<file path="config.mk">
export PLATFORM = asap7
export DESIGN_NAME = percept_serial_arbiter
export DESIGN_NICKNAME = d
export VERILOG_FILES = /design/src/rtl/percept_serial_arbiter.sv
export SDC_FILE = /design/constraint.sdc
export NUM_CORES = 1
export LEC_CHECK = 0
export BUFFER_PORTS_ARGS = -buffer_cell BUFx2_ASAP7_75t_R
export CAP_MARGIN = 20
export CORE_AREA = 1.2 1.2 13.7 13.9
export CORNER = TC
export CTS_BUF_LIST = BUFx8_ASAP7_75t_R
export CTS_CLUSTER_DIAMETER = 15
export DETAILED_ROUTE_END_ITERATION = 10
export DIE_AREA = 0 0 14.9 15.1
export PLACE_DENSITY = 0.82
export SLEW_MARGIN = 30
export SYNTH_ARGS = -nofsm -noshare
export SYNTH_HDL_FRONTEND = slang
export SYNTH_SLANG_ARGS = --single-unit
</file>
<file path="constraint.sdc">
# times in ps, capacitances in fF
create_clock -name clk -period 503 [get_ports clk]
set_clock_uncertainty 20 [all_clocks]
set_input_delay 100.6 -clock clk [delete_from_list [all_inputs] [get_ports clk]]
set_output_delay 100.6 -clock clk [all_outputs]
set_load 0.5 [all_outputs]
</file>
<file path="src/rtl/percept_serial_arbiter.sv">
// Purpose: round-robin arbiter for two write requesters, serialising the winner's addr/data onto one idle-high line.
// Latency: accept at T -> addr bits T+1..T+8, separator 1 at T+9, data T+10..T+73, then GAP_CYCLES idle-high cycles.
// Backpressure: reqN_ready is offered only in IDLE to the arbitration winner; the other requester simply waits.
module percept_serial_arbiter #(
    parameter int GAP_CYCLES = 2
) (
    input  logic        clk,
    input  logic        rst,
    input  logic        req0_valid,
    input  logic [7:0]  req0_addr,
    input  logic [63:0] req0_data,
    output logic        req0_ready,
    input  logic        req1_valid,
    input  logic [7:0]  req1_addr,
    input  logic [63:0] req1_data,
    output logic        req1_ready,
    output logic        ser_out,
    output logic        busy,
    output logic        frame_done
);

    typedef enum logic [2:0] {
        IDLE = 3'd0,
        ADDR = 3'd1,
        SEP  = 3'd2,
        DATA = 3'd3,
        GAP  = 3'd4
    } state_t;

    // Counter load value for the gap phase; unused when GAP_CYCLES is zero.
    localparam logic [5:0] GAP_LAST = 6'((GAP_CYCLES > 0) ? (GAP_CYCLES - 1) : 0);

    state_t      state, state_d;
    logic [5:0]  cnt, cnt_d;
    logic [7:0]  addr_q, addr_d;
    logic [63:0] data_q, data_d;
    logic        last, last_d;      // 1 = requester 1 was granted most recently
    logic        ser_d, busy_d, done_d;
    logic        win0, win1;

    // Round-robin winner: a lone valid wins, a tie goes to the one not granted last.
    always_comb begin
        win0       = req0_valid & (~req1_valid | last);
        win1       = req1_valid & (~req0_valid | ~last);
        req0_ready = (state == IDLE) & ~rst & win0;
        req1_ready = (state == IDLE) & ~rst & win1;
    end

    // Next-state, capture and next-output logic; outputs are computed from the
    // next state so the serial line flops present each bit in its own cycle.
    always_comb begin
        state_d = state;
        cnt_d   = cnt;
        addr_d  = addr_q;
        data_d  = data_q;
        last_d  = last;
        case (state)
            IDLE: begin
                if (req0_ready || req1_ready) begin
                    state_d = ADDR;
                    cnt_d   = 6'd7;
                    addr_d  = req1_ready ? req1_addr : req0_addr;
                    data_d  = req1_ready ? req1_data : req0_data;
                    last_d  = req1_ready;
                end
            end
            ADDR: begin
                if (cnt == 6'd0) begin
                    state_d = SEP;
                end else begin
                    cnt_d = cnt - 6'd1;
                end
            end
            SEP: begin
                state_d = DATA;
                cnt_d   = 6'd63;
            end
            DATA: begin
                if (cnt == 6'd0) begin
                    if (GAP_CYCLES == 0) begin
                        state_d = IDLE;
                    end else begin
                        state_d = GAP;
                        cnt_d   = GAP_LAST;
                    end
                end else begin
                    cnt_d = cnt - 6'd1;
                end
            end
            GAP: begin
                if (cnt == 6'd0) begin
                    state_d = IDLE;
                end else begin
                    cnt_d = cnt - 6'd1;
                end
            end
            default: begin
                state_d = IDLE;
                cnt_d   = 6'd0;
            end
        endcase

        ser_d = 1'b1;
        case (state_d)
            ADDR:    ser_d = addr_d[cnt_d[2:0]];
            DATA:    ser_d = data_d[cnt_d];
            default: ser_d = 1'b1;
        endcase
        busy_d = (state_d != IDLE);
        done_d = (state_d == DATA) && (cnt_d == 6'd0);
    end

    // State, capture registers and registered outputs; reset aborts any frame.
    always_ff @(posedge clk) begin
        if (rst) begin
            state      <= IDLE;
            cnt        <= 6'd0;
            addr_q     <= 8'd0;
            data_q     <= 64'd0;
            last       <= 1'b1;
            ser_out    <= 1'b1;
            busy       <= 1'b0;
            frame_done <= 1'b0;
        end else begin
            state      <= state_d;
            cnt        <= cnt_d;
            addr_q     <= addr_d;
            data_q     <= data_d;
            last       <= last_d;
            ser_out    <= ser_d;
            busy       <= busy_d;
            frame_done <= done_d;
        end
    end

endmodule

</file>
=== Word level (Yosys, flattened, before mapping) ===
Index checks and enable logic that the tools add are counted.

* Flip-flop bits (word level): 85
* Latch bits: 0
* Memory bits (writable): 0
* Bits in read-only memories: 0
* Input port bits: 148
* Output and inout port bits: 5
* Logic and storage cells: 56
* Memories: 0

* $add $sub $neg: 1
* Multiply operators: 0
* Divide/modulo/power cells: 0
* $lt $le $gt $ge: 2
* Eq/ne operators: 6
* Shift-type cells: 0
* Muxes and demuxes: 20
* Bitwise operators: 11
* Reductions and logical operators: 8

{| class="wikitable"
|+ Operators with widths
! cell !! count
|-
| 64-bit 2-to-1 mux || 3
|-
| 8-bit 2-to-1 mux || 3
|-
| 6-bit one-hot mux with 4 select lines || 1
|-
| 6-bit 2-to-1 mux || 3
|-
| 3-bit one-hot mux with 5 select lines || 1
|-
| 6-bit zero test || 2
|-
| 3-bit 2-to-1 mux || 4
|-
| 3-bit by 2-bit == test with 1-bit output (second input constant) || 3
|-
| 6-bit by 7-bit less-than comparator with 1-bit output (second input constant) || 1
|-
| 1-bit binary-select mux with 6-bit select || 1
|-
| 3-bit by 1-bit == test with 1-bit output (second input constant) || 2
|-
| 6-bit by 1-bit subtractor with 6-bit output (second input constant) || 1
|-
| 1-bit bitwise AND || 5
|-
| 3-bit by 4-bit less-than comparator with 1-bit output (second input constant) || 1
|-
| 1-bit inverter || 4
|-
| 1-bit binary-select mux with 3-bit select || 1
|-
| 3-bit == test (second input constant) || 1
|-
| 3-bit zero test || 1
|-
| 3-bit nonzero test || 1
|-
| 1-bit 2-to-1 mux || 2
|-
| 1-bit OR || 2
|-
| 1-bit one-hot mux with 2 select lines || 1
|-
| 2-bit AND reduction || 1
|-
| 2-bit OR reduction || 1
|-
| 2 further kinds || 2
|}

=== Logic depth before layout (Yosys ltp) ===
Gate-level depths: netlist (run 1).

* Depth after elaboration: 10
* Gate-level depth with buffers: 14
* Depth with buffers taken out: 10

=== Least setup slack after synthesis (run 1) ===
No wires, ideal clock.

* Path type: in2reg
* From: input port rst
* To: register ser_out
* Library setup time: 7.4 ps
* Arrival time: 456.5 ps
* Data required time: 475.6 ps
* Path slack: 19.1 ps
* Stages: 13
* Path buffers: 4
* Cells stage by stage: BUFx2 INVx2 AND5x1 BUFx3 BUFx6f BUFx4f NOR2x1 OAI22x1 NOR2x1 OA33x2 AO21x1 AO33x2 OR5x1

* Word-level cells in the longest chain between the ends: 9
* Elaborated cells between the ends (all ways): 22
* Classes of those cells: eq/ne (2); mux (15); bitwise (4); reduce/logical (1)

{| class="wikitable"
|+ RTL lines
! element !! RTL line !! source
|-
| from (decl) || 8 || <nowiki>input logic rst,</nowiki>
|-
| 1-bit inverter || 45, 46 ||
|-
| 1-bit bitwise AND || 45, 46 ||
|-
| 1-bit bitwise AND, on equally long branches || 45, 46 ||
|-
| 1-bit logical OR (tied with other cells) || 59 || <nowiki>if (req0_ready || req1_ready) begin</nowiki>
|-
| 6-bit 2-to-1 mux (tied with other cells) || 59 ||
|-
| 6-bit one-hot mux with 4 select lines (tied with other cells) || 57 || <nowiki>case (state)</nowiki>
|-
| 1-bit binary-select mux with 6-bit select / 1-bit binary-select mux with 3-bit select (equally long branches) || 106, 105 ||
|-
| 1-bit 2-to-1 mux, on equally long branches || 106, 105 ||
|-
| 1-bit one-hot mux with 2 select lines || 104 || <nowiki>case (state_d)</nowiki>
|-
| to (signal assigned) || 130 || <nowiki>ser_out <= ser_d;</nowiki>
|-
| to (decl) || 17 || <nowiki>output logic ser_out,</nowiki>
|}

Parallel ways exist; a longest one is shown, timed or not. The select of a mux whose other input is x is not followed.
A chain may end at the register's enable or synchronous reset.

=== Worst setup path after layout (run 1) ===
* From: register state[0]
* To: register ser_out

* Word-level cells in the longest chain between the ends: 9
* Elaborated cells between the ends (all ways): 30
* Classes of those cells: eq/ne (6); mux (18); bitwise (3); reduce/logical (3)

{| class="wikitable"
|+ RTL lines
! element !! RTL line !! source
|-
| from (decl) || 33 || <nowiki>state_t state, state_d;</nowiki>
|-
| from (signal assigned) || 125 || <nowiki>state <= state_d;</nowiki>
|-
| 3-bit zero test || 45, 46, 57 ||
|-
| 1-bit bitwise AND || 45, 46 ||
|-
| 1-bit bitwise AND, on equally long branches || 45, 46 ||
|-
| 1-bit logical OR (tied with other cells) || 59 ||
|-
| 6-bit 2-to-1 mux (tied with other cells) || 59 ||
|-
| 6-bit one-hot mux with 4 select lines (tied with other cells) || 57 ||
|-
| 1-bit binary-select mux with 6-bit select / 1-bit binary-select mux with 3-bit select (equally long branches) || 106, 105 ||
|-
| 1-bit 2-to-1 mux, on equally long branches || 106, 105 ||
|-
| 1-bit one-hot mux with 2 select lines (*) || 104 ||
|}

Mark *: on every way between the ends. The rest lies on a longest branch, timed or not. The select of a mux whose other input is x is not followed.

==> impl_metrics.tcl, run 1 <==
set metrics [dict create \
    synth_area_um2 84.4 \
    clock_power_share_pct 12.0 \
    netlist_instances 652 \
    start_util_pct 54.7 \
    hp-start "req1_data[57]" \
    power_frac_comb_pct 63.0 \
    cts_setup_buffers 0 \
    cts_resized 0 \
    critPathSlowestCell "DFFHQNx1" \
    status "finished, final reports clean" \
    switchingPower_mw 0.519 \
    ios 153 \
    crit_top_cell "OR5x1" \
    num_vias 7114 \
    dieWidth_um 14.9 \
    m3WireLength_mm 1.03 \
    syn_avg_cell_area_um2 0.129 \
    first_iter_violations 220 \
    cp.depth 10 \
    yosysMostFrequentCell "NOR2x1" \
    synth_cell_types 40 \
    die_h_um 15.1 \
    swShare_pct 41.8 \
    drtPass1Iterations 4 \
    cpLargestDelayFamily "simple AND/OR/NAND/NOR gates" \
    synth_commonest_cells "NOR2x1, DFFHQNx1, AO22x1" \
    routed_wl_mm 2.13 \
    cp_cell_sequence "AND2x2, AND5x1, BUFx10, NOR2x1, OA222x2, AO21x1, AND3x1, OR5x1, OA211x2, OR5x1" \
    via_per_inst 8.15 \
    ir_drop_uv 4780 \
    wirelength_m2_um 715 \
    seqPwrFrac_pct 25.0 \
    reg2regPathDepth 10 \
    cp.required_ps 532 \
    numPortBuffers 152 \
    grt_max_degree 67 \
    setup_viol 0 \
    fin_setup_tns_ps 0 \
    crit_type "flip-flop to flip-flop" \
    cp-start-kind "flip-flop" \
    drive_gt1_share_pct 44.4 \
    dieArea_um2 225 \
    finish.instance_area_um2 97.9 \
    m4_wirelength_um 261 \
    h-tree-depth 3 \
    final.min_clock_period_ps 482 \
    core-area_um2 154 \
    cts_buffers 9 \
    final_nets 925 \
    cts_tree "built" \
    max-clock-path-buffers 2 \
    cpPeakStageDelay_ps 79 \
    r2r_start "state[0]" \
    drc 0 \
    cts.clk_slew.worst_paths_ps 17 \
    clkSinkCount 85 \
    r2r_end "ser_out" \
    async_flop_share_pct 0 \
    ctsHoldBuffers 0 \
    clock.fmax_mhz 2070 \
    path_buf_inv 1 \
    yosys.area.top_type "DFFHQNx1" \
    grt_pass1_vias 6573 \
    detail_route.wl_per_cell_um 2.44 \
    final_util_pct 63.4 \
    synthFlopType "DFFHQNx1" \
    ys_warn_count 1 \
    report.power.total_mw 1.24 \
    synth_top_area_share_pct 29.4 \
    syn_nets 800 \
    max_slew_margin_pct 55.2 \
    cp.arrival_ps 511 \
    p_leak_nw 82.0 \
    synth_seq_cells 85 \
    clk_latency_ps 56 \
    rsz0062_at_grt "no" \
    startpoint "state[0]" \
    ant_nets 0 \
    final_hold_viol_count 0 \
    p_int_mw 0.721 \
    min_to "data_q[57]" \
    post-dp-hpwl_mm 1.59 \
    seq_area_frac_synth_pct 29.4 \
    powerDensity_nw_per_um2 12700 \
    overflow 0 \
    insertedDiodeCount 0 \
    root_buffer "BUFx8" \
    fin_crit_sh_pct 95.9 \
    netlist_top_cells_area "DFFHQNx1, NOR2x1, AO22x1" \
    min_delay_path_depth 3 \
    cap_viol_max_count 0 \
    grt_first_pass_wirelength_mm 3.28 \
    track_usage_pct 11.2 \
    gp_congestion 0.602 \
    hp-class "input pin to flip-flop" \
    slew_viol_final 0 \
    tightest_slew_ps 143 \
    end_kind "flip-flop" \
    placed_area_um2 95.7 \
    worstPathMaxFanout 39 \
    area_growth_pct 15.9 \
    rows 46 \
    r2r_slack_ps 21 \
]
## layout by cell type (no fill, tap or decap), drive strengths merged, types with 6 or more instances in the layout
| master | n |
|---|---|
| OAI22 | 29 |
| OA222 | 15 |
| BUF | 192 |
| AND3 | 15 |
| INV | 24 |
| OA21 | 15 |
| OA22 | 17 |
| OR3 | 7 |
| AO22 | 54 |
| NAND2 | 24 |
| AOI211 | 6 |
| OR2 | 23 |
| AOI21 | 8 |
| NOR2 | 127 |
| AND2 | 28 |
| AO221 | 11 |
| DFFHQN | 85 |
| OA211 | 39 |
| AO21 | 27 |
## registers in the layout, summed over array words and instances (netlist names)
name,flops
addr_q,8
busy,1
cnt,6
data_q,64
frame_done,1
last,1
ser_out,1
state,3
## worst min-delay path: stages
cell	delay [ps]
BUFx2	16
OAI22x1	14
NOR2x1	11
## area by class of cell
type | instances | area, um^2
fillers | 756 | 56.4
multi-input cells | 480 | 53.0
flip-flops and latches | 85 | 24.8
repair buffers | 181 | 14.3
well taps | 92 | 2.68
clock buffers | 11 | 1.92
inverters | 20 | 0.889
clock inverters | 4 | 0.277
## routing by layer
layer | GRT usage [%] | up-vias | part of all wire [%]
M2 | 23.8 | 3762 | 34
M7 | 0 | - | 0
M6 | 0 | 0 | 0
M4 | 3.78 | 108 | 12
M1 | - | 2660 | -
M3 | 22.4 | 584 | 49
M5 | 4.19 | 0 | 5.6
## power by group through the flow
stage               registers [mW]  logic, mW  clock network, mW
finish                       0.310      0.782              0.148
global route                 0.312      0.810              0.155
CTS                          0.310      0.775              0.148
detailed placement           0.317      0.772                  0
global placement             0.317      0.766                  0
floorplan                    0.312      0.677                  0
## worst max-delay path by stage
stage	endpoint	slack [ps]
after floorplan	ser_out	19
after global placement	ser_out	15
after detailed placement	ser_out	12
after CTS	ser_out	35
after global routing	ser_out	15
final	ser_out	21
## through the flow
stage	setup slack [ps]	std cells	hold slack, ps
after floorplan	19.1	652	49.8
after global placement	15.3	858	54.2
after detailed placement	12.4	858	55.5
after CTS	34.9	873	52.0
after global routing	15.5	873	51.8
final	20.8	873	53.7
## cells by family after synthesis
| group | count (synthesis) | share of synthesized area (%) |
|---|---|---|
| AOI/OAI and AO/OA | 241 | 37.4 |
| and+or+nand+nor | 238 | 25.2 |
| buffers and inverters | 87 | 7.86 |
| DFF | 85 | 29.4 |
| xor gates and xnor gates | 1 | 0.190 |
No activity file was read; power rests on OpenSTA's default activity.
==> run 2, diff against run 1 <==
Settings changed: CORE_AREA 1.2 1.2 13.7 13.9 to 1.2 1.2 14.2 14.4, DIE_AREA 0 0 14.9 15.1 to 0 0 15.4 15.6, PLACE_DENSITY 0.82 to 0.8.
Clock period 503 ps to 430 ps, I/O delays scaled along.
==> run 2 against run 1 <==
The run now ends with setup timing unresolved. Worst hold slack got worse by 14 ps. Non-clock buffer count rose by 86. Cell count up 10%. Routed wire length increased by 9.0%. Power up 33%. Critical endpoint unchanged. Largest power group unchanged. Highest routed layer is now M6.
==> impl_metrics.tcl, run 2 (synthesized netlist as in run 1, its figures left out) <==
set metrics [dict create \
    worstPathMaxFanout 9 \
    insertedDiodeCount 0 \
    setup_ws_ps -2.65 \
    core-area_um2 167 \
    status "complete, but fails checks" \
    top_regs "data_q: 64 flops, addr_q: 8 flops, cnt: 6 flops" \
    gp_congestion 0.582 \
    powerDensity_nw_per_um2 15200 \
    dieWidth_um 15.4 \
    h-tree-depth 3 \
    end_kind "flip-flop" \
    largest_register_ffs 64 \
    cts_buffers 9 \
    hp-start "req1_data[5]" \
    dieArea_um2 240 \
    post-dp-hpwl_mm 1.70 \
    numPortBuffers 152 \
    max-clock-path-buffers 2 \
    use_m4_pct 3.10 \
    root_buffer "BUFx8" \
    cts_tree "built" \
    cp.arrival_ps 461 \
    clk_latency_ps 55 \
    drive_gt1_share_pct 53.1 \
    final_nets 1011 \
    r2r_start "state[1]" \
    track_usage_pct 10.9 \
    use_m2_pct 23.7 \
    area_growth_pct 28.4 \
    hold_ws_ps 40.2 \
    cap_viol_max_count 0 \
    drtPass1Iterations 4 \
    die_h_um 15.6 \
    pre_cts_ws_ps -29.9 \
    rsz0062_at_grt "yes" \
    clock.fmax_mhz 2310 \
    grt_pass1_vias 6933 \
    startpoint "state[1]" \
    max_slew_margin_pct 59.0 \
    grt_first_pass_wirelength_mm 3.44 \
    start_util_pct 50.5 \
    violations "setup timing" \
    drc 0 \
    slew_viol_final 0 \
    final_common_cell "BUFx2" \
    p_leak_nw 101 \
    fin_crit_sh_pct 101 \
    cp.required_ps 458 \
    grt_use_m3_pct 22.1 \
    cts.clk_slew.worst_paths_ps 16 \
    final.min_clock_period_ps 433 \
    cp-start-kind "flip-flop" \
    tightest_slew_ps 131 \
    final_hold_viol_count 0 \
    busiest_layer "M2" \
    routed_wl_mm 2.32 \
    num_vias 7509 \
    ir_drop_uv 4520 \
    first_iter_violations 220 \
    grt_max_degree 67 \
    crit_type "flip-flop to flip-flop" \
    setup_viol 1 \
    final_cell_mix "BUFx2, NOR2x1, DFFHQNx1" \
    rows 48 \
    detail_route.wl_per_cell_um 2.41 \
    clkSinkCount 85 \
    ios 153 \
    overflow 0 \
    ant_nets 0 \
    via_per_inst 7.81 \
    ctsHoldBuffers 0 \
    finish.instance_area_um2 108 \
    top_register "data_q" \
    placed_area_um2 102 \
    hp-class "input pin to flip-flop" \
]
[run 2: cell type report]
cell class	instances	area [um^2]
Clock buffer	10	1.75
Clock inverter	4	0.233
Fill cell	790	58.9
Inverter	20	0.948
Multi-Input combinational cell	480	54.0
Sequential cell	85	24.8
Tap cell	96	2.80
Timing Repair Buffer	267	23.9
[run 2: power by group]
part           switching (mW)  internal, mW  leakage, nW
combinational           0.551         0.576         78.9
clock                  0.0807        0.0817         2.59
sequential             0.0266         0.331         19.0
[run 2: timing repair]
action	in CTS	in global routing
endpoints found under the hold margin	0	0
endpoints found under the setup margin	1	1
setup buffers	0	16
pin swaps	0	15
gates cloned	0	10
gates resized for setup	2	47
[run 2: layer usage]
layer  vias up  routed length, um
M7           -                  0
M6           0                  3
M5           3                118
M4         117                254
M3         601               1140
M2        3957                801
M1        2831                  -
[run 2: worst max-delay path, cell delays in order, from the launching register on]
cell and delay [ps]:
DFFHQNx1 62, BUFx6f 27, AND5x2 40, BUFx3 26, BUFx6f 19, AO22x1 31
OA222x2 34, AO21x1 25, AO22x1 29, AO211x2 24, AO33x2 38, OR5x1 47
[run 2: stage by stage]
step           util, %  power (mW)  instances  TNS [ps]
4_1_cts           62.4        1.57        936         0
2_1_floorplan        -        1.18        652     -2.37
3_5_place_dp      61.2        1.41        922     -29.9
3_3_place_gp      61.2        1.40        922     -28.4
5_1_grt           64.8        1.69        962     -4.16
6_report          64.8        1.65        962     -2.65
[run 2: path summary, 6_finish.rpt]
check	endpoint	slack (ps)	cells after the start
hold / removal	data_q[5]	40	3
hold reg to reg	cnt[5]	58	2
setup / recovery	ser_out	-3	11
setup reg to reg	ser_out	-3	11
==> run 3, diff against run 2 <==
Settings changed: ABC_AREA set to 1, CORE_AREA 1.2 1.2 14.2 14.4 to 1.2 1.2 14.4 14.6, DIE_AREA 0 0 15.4 15.6 to 0 0 15.6 15.8, PLACE_DENSITY 0.8 to 0.81.
==> run 3 against run 2 <==
The run still ends with setup timing unresolved. Fmax fell by 0.61%. Setup slack got worse by 2.7 ps. Synthesized area rose by 5.2%.
==> impl_metrics.tcl, run 3 <==
set metrics [dict create \
    status "complete, but fails checks" \
    violations "setup timing" \
    cp.arrival_ps 457 \
    yosys.area.top_type "DFFHQNx1" \
    synth_seq_cells 85 \
    finish.instance_area_um2 106 \
    crit_top_cell "AOI21x1" \
    detail_route.wl_per_cell_um 2.05 \
    cts_tree "built" \
    r2r_end "ser_out" \
    core-area_um2 174 \
    cp.depth 15 \
    overflow 0 \
    grt_first_pass_wirelength_mm 3.29 \
    max-clock-path-buffers 2 \
    syn_nets 904 \
    r2r_start "state[2]" \
    top_register "data_q" \
    clk_latency_ps 55 \
    synth_cell_types 31 \
    final_nets 1058 \
    worstPathMaxFanout 44 \
    synth_top_area_share_pct 27.9 \
    critPathSlowestCell "DFFHQNx1" \
    clock.fmax_mhz 2300 \
    final_common_cell "BUFx2" \
    fin_crit_sh_pct 101 \
    cap_viol_max_count 0 \
    n_fill_cell 944 \
    start_util_pct 51.1 \
    synth_comb_area_leader "compound AO/OA/AOI/OAI gates" \
    cts.clk_slew.worst_paths_ps 17 \
    cp.required_ps 452 \
    hp-start "req1_data[59]" \
    grt_max_degree 45 \
    synthSimpleGateAreaFrac_pct 29.7 \
    p_leak_nw 93.1 \
    largest_register_ffs 64 \
    via_per_inst 6.98 \
    root_buffer "BUFx8" \
    drtPass1Iterations 4 \
    gp_congestion 0.605 \
    setup_viol 1 \
    slew_viol_final 0 \
    clkSinkCount 85 \
    cp-start-kind "flip-flop" \
    ant_nets 0 \
    cts_buffers 9 \
    tightest_slew_ps 149 \
    end_kind "flip-flop" \
    cp_cell_sequence "BUFx3, AOI21x1, NOR2x1, NAND2x1, AOI21x1, NOR2x2, BUFx8, OAI21x1, AOI21x1, NOR3x1, AOI21x1, NAND2x1, NAND2x1, AOI21x1, NAND2x1" \
    netlist_instances 756 \
    placed_area_um2 103 \
    num_vias 7068 \
    drc 0 \
    post-dp-hpwl_mm 1.60 \
    report.power.total_mw 1.55 \
    reg2regPathDepth 15 \
    rows 49 \
    drive_gt1_share_pct 33.6 \
    ys_warn_count 1 \
    cpPeakStageDelay_ps 61 \
    ios 153 \
    crit_type "flip-flop to flip-flop" \
    synth_commonest_cells "NOR2x1, AOI21x1, NAND2x1" \
    final_util_pct 60.8 \
    final_cell_mix "BUFx2, NOR2x1, NAND2x1, AOI21x1, DFFHQNx1" \
    grt_pass1_vias 6841 \
    hp-class "input pin to flip-flop" \
    area_growth_pct 18.8 \
    die_h_um 15.8 \
    setup_ws_ps -5.32 \
    track_usage_pct 10.4 \
    pre_cts_ws_ps -3.91 \
    min_to "data_q[59]" \
    final_hold_viol_count 0 \
    path_buf_inv 2 \
    synth_compound_area_share_pct 33.8 \
    post_synth_xor_area_fraction_pct 0.361 \
    routed_wl_mm 2.07 \
    cpLargestDelayFamily "compound AO/OA/AOI/OAI gates" \
    synth-adder-area-share_pct 0 \
    async_flop_share_pct 0 \
    min_delay_path_depth 3 \
    r2r_slack_ps -5 \
    final.min_clock_period_ps 435 \
    synthFlopType "DFFHQNx1" \
    first_iter_violations 94 \
    numPortBuffers 152 \
    ctsHoldBuffers 0 \
    syn_avg_cell_area_um2 0.117 \
    synth_area_um2 88.8 \
    insertedDiodeCount 0 \
    max_slew_margin_pct 53.3 \
    seq_area_frac_synth_pct 27.9 \
    top_regs "data_q: 64 flops, addr_q: 8 flops, cnt: 6 flops" \
    ir_drop_uv 6850 \
    netlist_top_cells_area "DFFHQNx1, AOI21x1, OAI21x1" \
    dieArea_um2 246 \
    dieWidth_um 15.6 \
    h-tree-depth 3 \
    yosysMostFrequentCell "NOR2x1" \
    powerDensity_nw_per_um2 14700 \
]
## run 3: power by group
part / leakage, nW / internal [mW] / switching [mW]
logic: 71.1 / 0.389 / 0.638
clock network: 2.97 / 0.0957 / 0.0790
registers: 19.0 / 0.325 / 0.0271
total: 93.1 / 0.810 / 0.744
## run 3: repair_timing
item / in CTS / in global routing
hold endpoints to repair: 0 / 0
setup endpoints to repair: 0 / 1
gates resized for setup: 0 / 3
setup buffers: 0 / 1
## run 3: cell families (layout without fill, tap and decap cells)
group / count (synthesis) / in the layout
flip-flops: 85 / 85
AO/OA/AOI/OAI: 270 / 270
XOR/XNOR: 2 / 2
buffers and inverters: 113 / 271
AND/OR/NAND/NOR: 286 / 286
## run 3: metal layers
metal | wire, um | vias up | global-route usage, %
M7 | 0 | - | 0
M5 | 119 | 0 | 3.76
M1 | - | 2806 | -
M4 | 224 | 114 | 2.60
M2 | 759 | 3683 | 23.9
M3 | 966 | 465 | 20.3
M6 | 0 | 0 | 0
## run 3: worst register-to-register path: stages, from the launching register on
cell	delay, ps
DFFHQNx1	61
BUFx3	34
AOI21x1	21
NOR2x1	21
NAND2x1	17
AOI21x1	17
NOR2x2	16
BUFx8	37
OAI21x1	73
AOI21x1	19
NOR3x1	20
AOI21x1	16
NAND2x1	12
NAND2x1	15
AOI21x1	11
NAND2x1	11
## run 3: layout make-up
cell class / count / area (um^2) / area share, %
multi-input combinational: 558 / 56.8 / 53.9
sequential: 85 / 24.8 / 23.5
timing repair buffer: 195 / 16.0 / 15.2
tap: 98 / 2.86 / 2.71
inverter: 61 / 2.74 / 2.60
clock buffer: 12 / 2.10 / 1.99
clock inverter: 3 / 0.146 / 0.138
## run 3: through the flow
stage	hold WS [ps]	std cells	TNS (ps)
floorplan	42.5	756	0
global placement	43.7	996	0
detailed placement	44.3	996	-3.91
CTS	37.4	1011	0
global route	36.9	1012	-10.3
finish	38.7	1012	-5.32
## run 3: worst max path at each step
stage / to / from
2_1_floorplan: ser_out / rst
3_3_place_gp: ser_out / req1_valid
3_5_place_dp: ser_out / req1_valid
4_1_cts: req0_ready / state[2]
5_1_grt: ser_out / state[2]
6_report: ser_out / state[2]
